`src/rtl/dsp_pkg.sv`:
```
// dsp_pkg: state encoding and timing constants shared by the DSP frame scheduler.
package dsp_pkg;
    typedef enum logic [1:0] {IDLE, START, RUN} state_t;
    localparam int START_LEN   = 3;
    localparam int DONE_GUARD  = 2;
    localparam int FRAME_W_DEF = 5;
    localparam int CNT_W_DEF   = 8;
endpackage

```
`src/rtl/sat_counter.sv`:
```
// sat_counter: saturating event counter with synchronous clear that wins over increment.
module sat_counter #(
    parameter int W = 8
) (
    input  logic         ck,
    input  logic         rst,
    input  logic         inc,
    input  logic         clr,
    output logic [W-1:0] count
);
    always_ff @(posedge ck or negedge rst)
        if (!rst) count <= '0;
        else if (clr) count <= '0;
        else if (inc && count != '1) count <= count + 1'b1;
endmodule

```
`src/rtl/dsp_scheduler.sv`:
```
// dsp_scheduler: starts one sequencer run per audio frame, buffering one frame
// and flagging dropped frames and sequencer timeouts.
module dsp_scheduler
    import dsp_pkg::*;
#(
    parameter int FRAME_W = FRAME_W_DEF,
    parameter int TIMEOUT = 300,
    parameter int CNT_W   = CNT_W_DEF
) (
    input  logic               ck,
    input  logic               rst,
    input  logic               enable,
    input  logic               frame_strobe,
    input  logic               seq_done,
    input  logic               clear_err,
    output logic               seq_rst,
    output logic [FRAME_W-1:0] frame,
    output logic               busy,
    output logic               error,
    output logic               overrun,
    output logic [CNT_W-1:0]   overrun_count
);
    localparam int TW = $clog2(TIMEOUT + 1);

    state_t        state;
    logic [1:0]    scnt;
    logic [TW-1:0] tcnt;
    logic          pending, go, done_ok, timeout, overrun_ev;

    always_comb begin
        done_ok    = state == RUN && tcnt >= TW'(DONE_GUARD) && seq_done;
        timeout    = state == RUN && !done_ok && tcnt == TW'(TIMEOUT - 1);
        go         = enable && (frame_strobe || pending) && (state == IDLE || done_ok);
        overrun_ev = enable && frame_strobe && pending && !go;
        busy       = state != IDLE;
    end

    // A strobe arriving with a pending frame that is consumed this cycle becomes the new pending frame.
    always_ff @(posedge ck or negedge rst)
        if (!rst) begin
            state   <= IDLE;
            seq_rst <= 1'b0;
            frame   <= '0;
            pending <= 1'b0;
            error   <= 1'b0;
            overrun <= 1'b0;
            scnt    <= '0;
            tcnt    <= '0;
        end else begin
            pending <= enable && !timeout && (go ? frame_strobe && pending : pending || frame_strobe);
            error   <= !clear_err && (error || timeout);
            overrun <= !clear_err && (overrun || overrun_ev);
            if (go) begin
                state   <= START;
                seq_rst <= 1'b0;
                frame   <= frame + 1'b1;
                scnt    <= '0;
            end else if (timeout) begin
                state   <= IDLE;
                seq_rst <= 1'b0;
            end else if (done_ok) begin
                state <= IDLE;
            end else if (state == START) begin
                scnt <= scnt + 1'b1;
                if (scnt == 2'(START_LEN - 1)) begin
                    state   <= RUN;
                    seq_rst <= 1'b1;
                    tcnt    <= '0;
                end
            end else if (state == RUN) begin
                tcnt <= tcnt + 1'b1;
            end
        end

    sat_counter #(.W(CNT_W)) u_ovr_cnt (
        .ck   (ck),
        .rst  (rst),
        .inc  (overrun_ev),
        .clr  (clear_err),
        .count(overrun_count)
    );
endmodule
```
`config.mk`:
```
export PLATFORM = ihp-sg13g2
export DESIGN_NAME = dsp_scheduler
export DESIGN_NICKNAME = d
export VERILOG_FILES = /design/src/rtl/dsp_pkg.sv /design/src/rtl/sat_counter.sv /design/src/rtl/dsp_scheduler.sv
export SDC_FILE = /design/constraint.sdc
export NUM_CORES = 1
export LEC_CHECK = 0
export BUFFER_PORTS_ARGS = -buffer_cell sg13g2_buf_2
export CORE_MARGIN = 22
export CORE_UTILIZATION = 45
export DETAILED_ROUTE_END_ITERATION = 10
export GPL_ROUTABILITY_DRIVEN = 0
export GPL_TIMING_DRIVEN = 1
export PLACE_DENSITY = 0.77
export SLEW_MARGIN = 10
export SYNTH_ARGS = -nofsm -noshare
export SYNTH_HDL_FRONTEND = slang
export SYNTH_SLANG_ARGS = --single-unit
export TNS_END_PERCENT = 5
```
`constraint.sdc`:
```
create_clock -name ck -period 1.5 [get_ports ck]
set_input_delay 0.45 -clock ck [delete_from_list [all_inputs] [get_ports ck]]
set_output_delay 0.45 -clock ck [all_outputs]
set_load 0.01 [all_outputs]
```
==> impl_metrics.ini, run 1 <==
[placed_design]
place_hpwl_um = 3700
port_buffers = 22

[global_route]
antenna_found_initial = 0
overflow = 0
grt_pass1_wl_um = 7930
track_usage = 0.0470
grt_pass1_vias = 1319
grt_max_degree = 9

[drt]
antenna_left = 0
metal2_length_um = 2560
wl_metal4_um = 61
metal3WireLength_um = 2240
via_per_inst = 5.90
vias = 1250
top_layer = Metal4
first_pass_iters = 4
drt_iter0_markers = 91
drt-total-wl_um = 4860
routedWlPerCell_um = 22.9
drc = 0

[pwr]
powerDensity_nw_per_um2 = 800
power.leakage_nw = 186
ir_worst_vdd_mv = 3.78

[worst_setup_path]
max_stage_delay_ps = 250
start_kind = flop
r2r_slack_ps = 170
path_cells = nor2b_1, nand2_1, a221oi_1, buf_1, buf_1, a22oi_1
worstPathArrival_ps = 1420
cp_common_cell = buf_1
crit_path_end_kind = flop
crit_fanout = 8
critPathKind = reg2reg
worst_path_max_delay_cell = dfrbpq_1
cp.required_ps = 1590

[final_layout]
antenna_cells = 0
area_growth_pct = 12.5
layout-drive-gt1-share = 0.170
final_nets = 218

[floorplanning]
core_region_area_um2 = 6020
nWellTaps = 0
chipWidth_um = 124
start_util = 0.477
die_h_um = 124
io_pins = 23
dieArea_um2 = 15300
std_cell_rows = 20

[yosys]
ys_top_cells_by_count = 30 x dfrbpq_1, 19 x nor2_1, 16 x nand2_1
synthesis.nets = 179
ys.flop_type = dfrbpq_1
syn_area_um2 = 2870
yosysMostFrequentCell = dfrbpq_1
synth_top_area_frac = 0.512
yosys_warnings = 1
ys_seq_area_frac = 0.512
yosysUniqueCellTypes = 29
ys_ff_latch = 30
synth_area_leader_cell = dfrbpq_1
avgSynthCellArea_um2 = 16.6
ys_top_cells_by_area = dfrbpq_1 51%, nor2_1 4.8%, a21oi_1 4.4%
netlist_instances = 173

[sta]
period_minus_slack_ps = 1330
final_max_slew_viol_count = 0
whs_ps = 279
hold_viol = 0
fin_crit_sh = 0.886
finalSetupViolations = 0
tightest_slew_ps = 250
max_freq_mhz = 752
final.setup_skew_ps = 6.18
drv_fanout = 0
rsz0062_at_grt = no
max_slew_margin = 0.900
tns_ps = 0

[run_status]
status = finished, final reports clean

[clock_network]
cts_resized = 0
cts-root-buf = buf_4
cts_tree = done
clkTransAtPathRegs_ps = 40
cts_max_path_buffers = 2
cts_post_setup_buffers_inserted = 0
ctsHoldBuffers = 0
cts.sinks = 30
htree_levels = 3
cts_buffers = 9
clock_latency_ps = 220

[run]
drv_cap = 0

[worst_hold_path]
hold_path.class = reg2reg
## layout make-up
class	count	area [um^2]
Timing Repair Buffer	32	272
Multi-Input combinational cell	125	1270
Clock inverter	2	10.9
Fill cell	349	2790
Clock buffer	9	131
Inverter	14	76.2
Sequential cell	30	1470
## sequential cells by signal, summed over array words and instances (netlist names)
| name | cells |
|---|---|
| error | 1 |
| frame | 5 |
| overrun | 1 |
| pending | 1 |
| scnt | 2 |
| seq_rst | 1 |
| state | 2 |
| tcnt | 9 |
| u_ovr_cnt.count | 8 |
## metal layers
layer | up-vias | GRT usage
Metal1 | 700 | -
Metal2 | 540 | 0.117
Metal3 | 10 | 0.0762
Metal4 | 0 | 0
Metal5 | - | 0
## per-stage QoR
| stage | power (mW) | utilization | cells | cell area (um^2) | setup WS (ps) |
|---|---|---|---|---|---|
| 5_1_grt | 2.72 | 0.536 | 212 | 3230 | 41.7 |
| 6_report | 2.58 | 0.536 | 212 | 3230 | 171 |
| 4_1_cts | 2.60 | 0.536 | 212 | 3230 | 192 |
| 2_1_floorplan | 2.00 | - | 173 | 2870 | 301 |
| 3_3_place_gp | 2.17 | 0.513 | 201 | 3090 | 171 |
| 3_5_place_dp | 2.18 | 0.513 | 201 | 3090 | 148 |
## final timing paths
check	startpoint	to	cells after the start
worst max-delay path	state[0]	tcnt[6]	6
worst min-delay path	frame[4]	frame[4]	1
worst max register to register	state[0]	tcnt[6]	6
worst min register to register	frame[4]	frame[4]	1
max in group asynchronous	rst	tcnt[6]	2
min in group asynchronous	rst	scnt[0]	1
## placed cells by master, fill, tap and decap left out, drive strengths merged
cell type	instances
buf	41
dfrbpq	30
nor2	19
nand2	16
inv	16
a21oi	15
nand3	9
nor3	9
o21ai	7
xnor2	7
nand2b	6
nand4	5
a21o	5
nor2b	5
a221oi	4
nor4	4
mux2	3
a22oi	3
or2	2
and4	2
xor2	2
or4	1
and2	1
## cell families (layout without fill, tap and decap cells)
| family | Yosys count | in the layout | synth area share |
|---|---|---|---|
| AO/OA/AOI/OAI | 34 | 34 | 0.125 |
| XOR/XNOR | 9 | 9 | 0.0455 |
| buffers and inverters | 18 | 57 | 0.0455 |
| flip-flops | 30 | 30 | 0.512 |
| multiplexers | 3 | 3 | 0.0190 |
| AND/OR/NAND/NOR | 79 | 79 | 0.253 |
## report_power, final
part | internal [mW] | switching [mW]
combinational | 0.267 | 0.310
clock | 0.223 | 0.191
sequential | 1.42 | 0.177
## critical path: cells and delay by family (launching register included)
| kind | cells | cell delay, ps |
|---|---|---|
| AND/OR/NAND/NOR | 2 | 400 |
| AO/OA/AOI/OAI | 2 | 220 |
| flip-flops | 1 | 250 |
| buffers and inverters | 2 | 340 |
Note: power is estimated with default switching activity, not from simulation.
==> inputs of run 2 (changes only) <==
--- a/config.mk
+++ b/config.mk
@@ -10,2 +10,4 @@
 export CORE_UTILIZATION = 45
+export CTS_BUF_LIST = sg13g2_buf_2 sg13g2_buf_4 sg13g2_buf_8
+export CTS_CLUSTER_DIAMETER = 100
 export DETAILED_ROUTE_END_ITERATION = 10
==> constraint.sdc (replaced) <==
create_clock -name ck -period 1.5 [get_ports ck]
set_input_delay 0.15 -clock ck [delete_from_list [all_inputs] [get_ports ck]]
set_output_delay 0.15 -clock ck [all_outputs]
set_load 0.01 [all_outputs]
==> impl_metrics.ini, run 2 (synthesis results as in run 1) <==
[floorplanning]
io_pins = 23
nWellTaps = 0
start_util = 0.477
dieArea_um2 = 15300
core_region_area_um2 = 6020
chipWidth_um = 124
std_cell_rows = 20
die_h_um = 124

[clock_network]
clock_latency_ps = 210
htree_levels = 3
cts_buffers = 9
clkTransAtPathRegs_ps = 40
cts-root-buf = buf_4
cts_max_path_buffers = 2
cts_tree = done
cts_resized = 0
cts.sinks = 30

[worst_setup_path]
r2r_slack_ps = 230
crit_path_end = u_ovr_cnt.count[4]
critPathKind = reg2reg
r2r_cells = 6
cp.required_ps = 1590
crit_path_end_kind = flop
worstPathArrival_ps = 1360
r2r_end = u_ovr_cnt.count[4]
regToRegStartpoint = state[0]
setup.worst_path.start = state[0]
crit_fanout = 7
start_kind = flop

[drt]
first_pass_iters = 4
via_per_inst = 5.96
drt-total-wl_um = 4890
drt_iter0_markers = 76
routedWlPerCell_um = 22.9
vias = 1276
drc = 0
antenna_left = 0

[sta]
whs_ps = 96.4
hold_viol = 0
period_minus_slack_ps = 1270
max_slew_margin = 0.896
drv_fanout = 0
fin_crit_sh = 0.846
tns_ps = 0
finalSetupViolations = 0
tightest_slew_ps = 262
max_freq_mhz = 788
rsz0062_at_grt = no
final_max_slew_viol_count = 0
final.setup_skew_ps = 4.75

[placed_design]
port_buffers = 22
place_hpwl_um = 3720
placed_cells = 202

[run]
drv_cap = 0

[final_layout]
final_common_cell = dfrbpq_1
final_nets = 220
reg.largest.list = tcnt x9, u_ovr_cnt.count x8, frame x5
largest_reg_flops = 9
instances_no_fill = 214
area_growth_pct = 13.1
layout-drive-gt1-share = 0.173
final_cell_mix = 30 x dfrbpq_1, 23 x buf_2, 19 x nor2_1, 16 x nand2_1, 16 x inv_1
regMostFlops = tcnt
antenna_cells = 0

[worst_hold_path]
hold_path.class = in2reg

[pwr]
powerDensity_nw_per_um2 = 797
power.leakage_nw = 185
ir_worst_vdd_mv = 9.10

[run_status]
status = finished, final reports clean

[global_route]
grt_pass1_vias = 1272
antenna_found_initial = 0
overflow = 0
track_usage = 0.0465
grt_max_degree = 9
grt_pass1_wl_um = 7960
-- run 2: cell count changes in the layout (fill, tap and decap cells not counted) --
cell / change
buf_1: +1
buf_2: +1
-- run 2: critical path, cell delays in order (launching register included) --
cell      delay, ps
dfrbpq_1        180
buf_1           130
or2_1           130
nand4_1         200
nor3_2          190
nor2b_1         150
mux2_1          180
-- run 2: per-layer routing --
layer / vias up / global-route usage / routed length (um)
Metal5: - / 0 / 0
Metal4: 0 / 0 / 80
Metal3: 20 / 0.0794 / 2280
Metal2: 552 / 0.110 / 2530
Metal1: 704 / - / -
-- run 2: how the worst min path moves through the flow --
stage	start	end	slack (ps)	cells past startpoint
final	clear_err	u_ovr_cnt.count[1]	100	2
after global routing	clear_err	u_ovr_cnt.count[1]	70	2
after CTS	clear_err	u_ovr_cnt.count[0]	90	2
after detailed placement	frame[4]	frame[4]	270	1
after global placement	frame[4]	frame[4]	270	1
after floorplan	enable	pending	240	2
-- run 2: report_power, final --
part           total (mW)  switching, mW  internal, mW
Clock               0.407          0.184         0.223
Combinational       0.597          0.322         0.275
Sequential           1.58          0.166          1.42
Total                2.59          0.672          1.91
-- run 2: final cells by class --
type	instances	area (um^2)
clock buffers	9	131
clock inverters	2	10.9
fillers	353	2780
inverters	14	76.2
multi-input cells	125	1270
flip-flops and latches	30	1470
repair buffers	34	288
-- run 2: metrics by stage --
stage | worst slack (ps) | power [mW] | utilization | cell area (um^2)
after detailed placement | 160 | 2.19 | 0.514 | 3100
after floorplan | 371 | 2.00 | - | 2870
final | 231 | 2.59 | 0.539 | 3250
after global routing | 137 | 2.73 | 0.539 | 3250
after global placement | 164 | 2.18 | 0.514 | 3100
after CTS | 139 | 2.60 | 0.537 | 3240
-- run 2: timing repair --
action                                  CTS  global route
setup buffers                             0             1
hold endpoints to repair                  0             0
hold buffers                              0             0
endpoints found under the setup margin    0             5
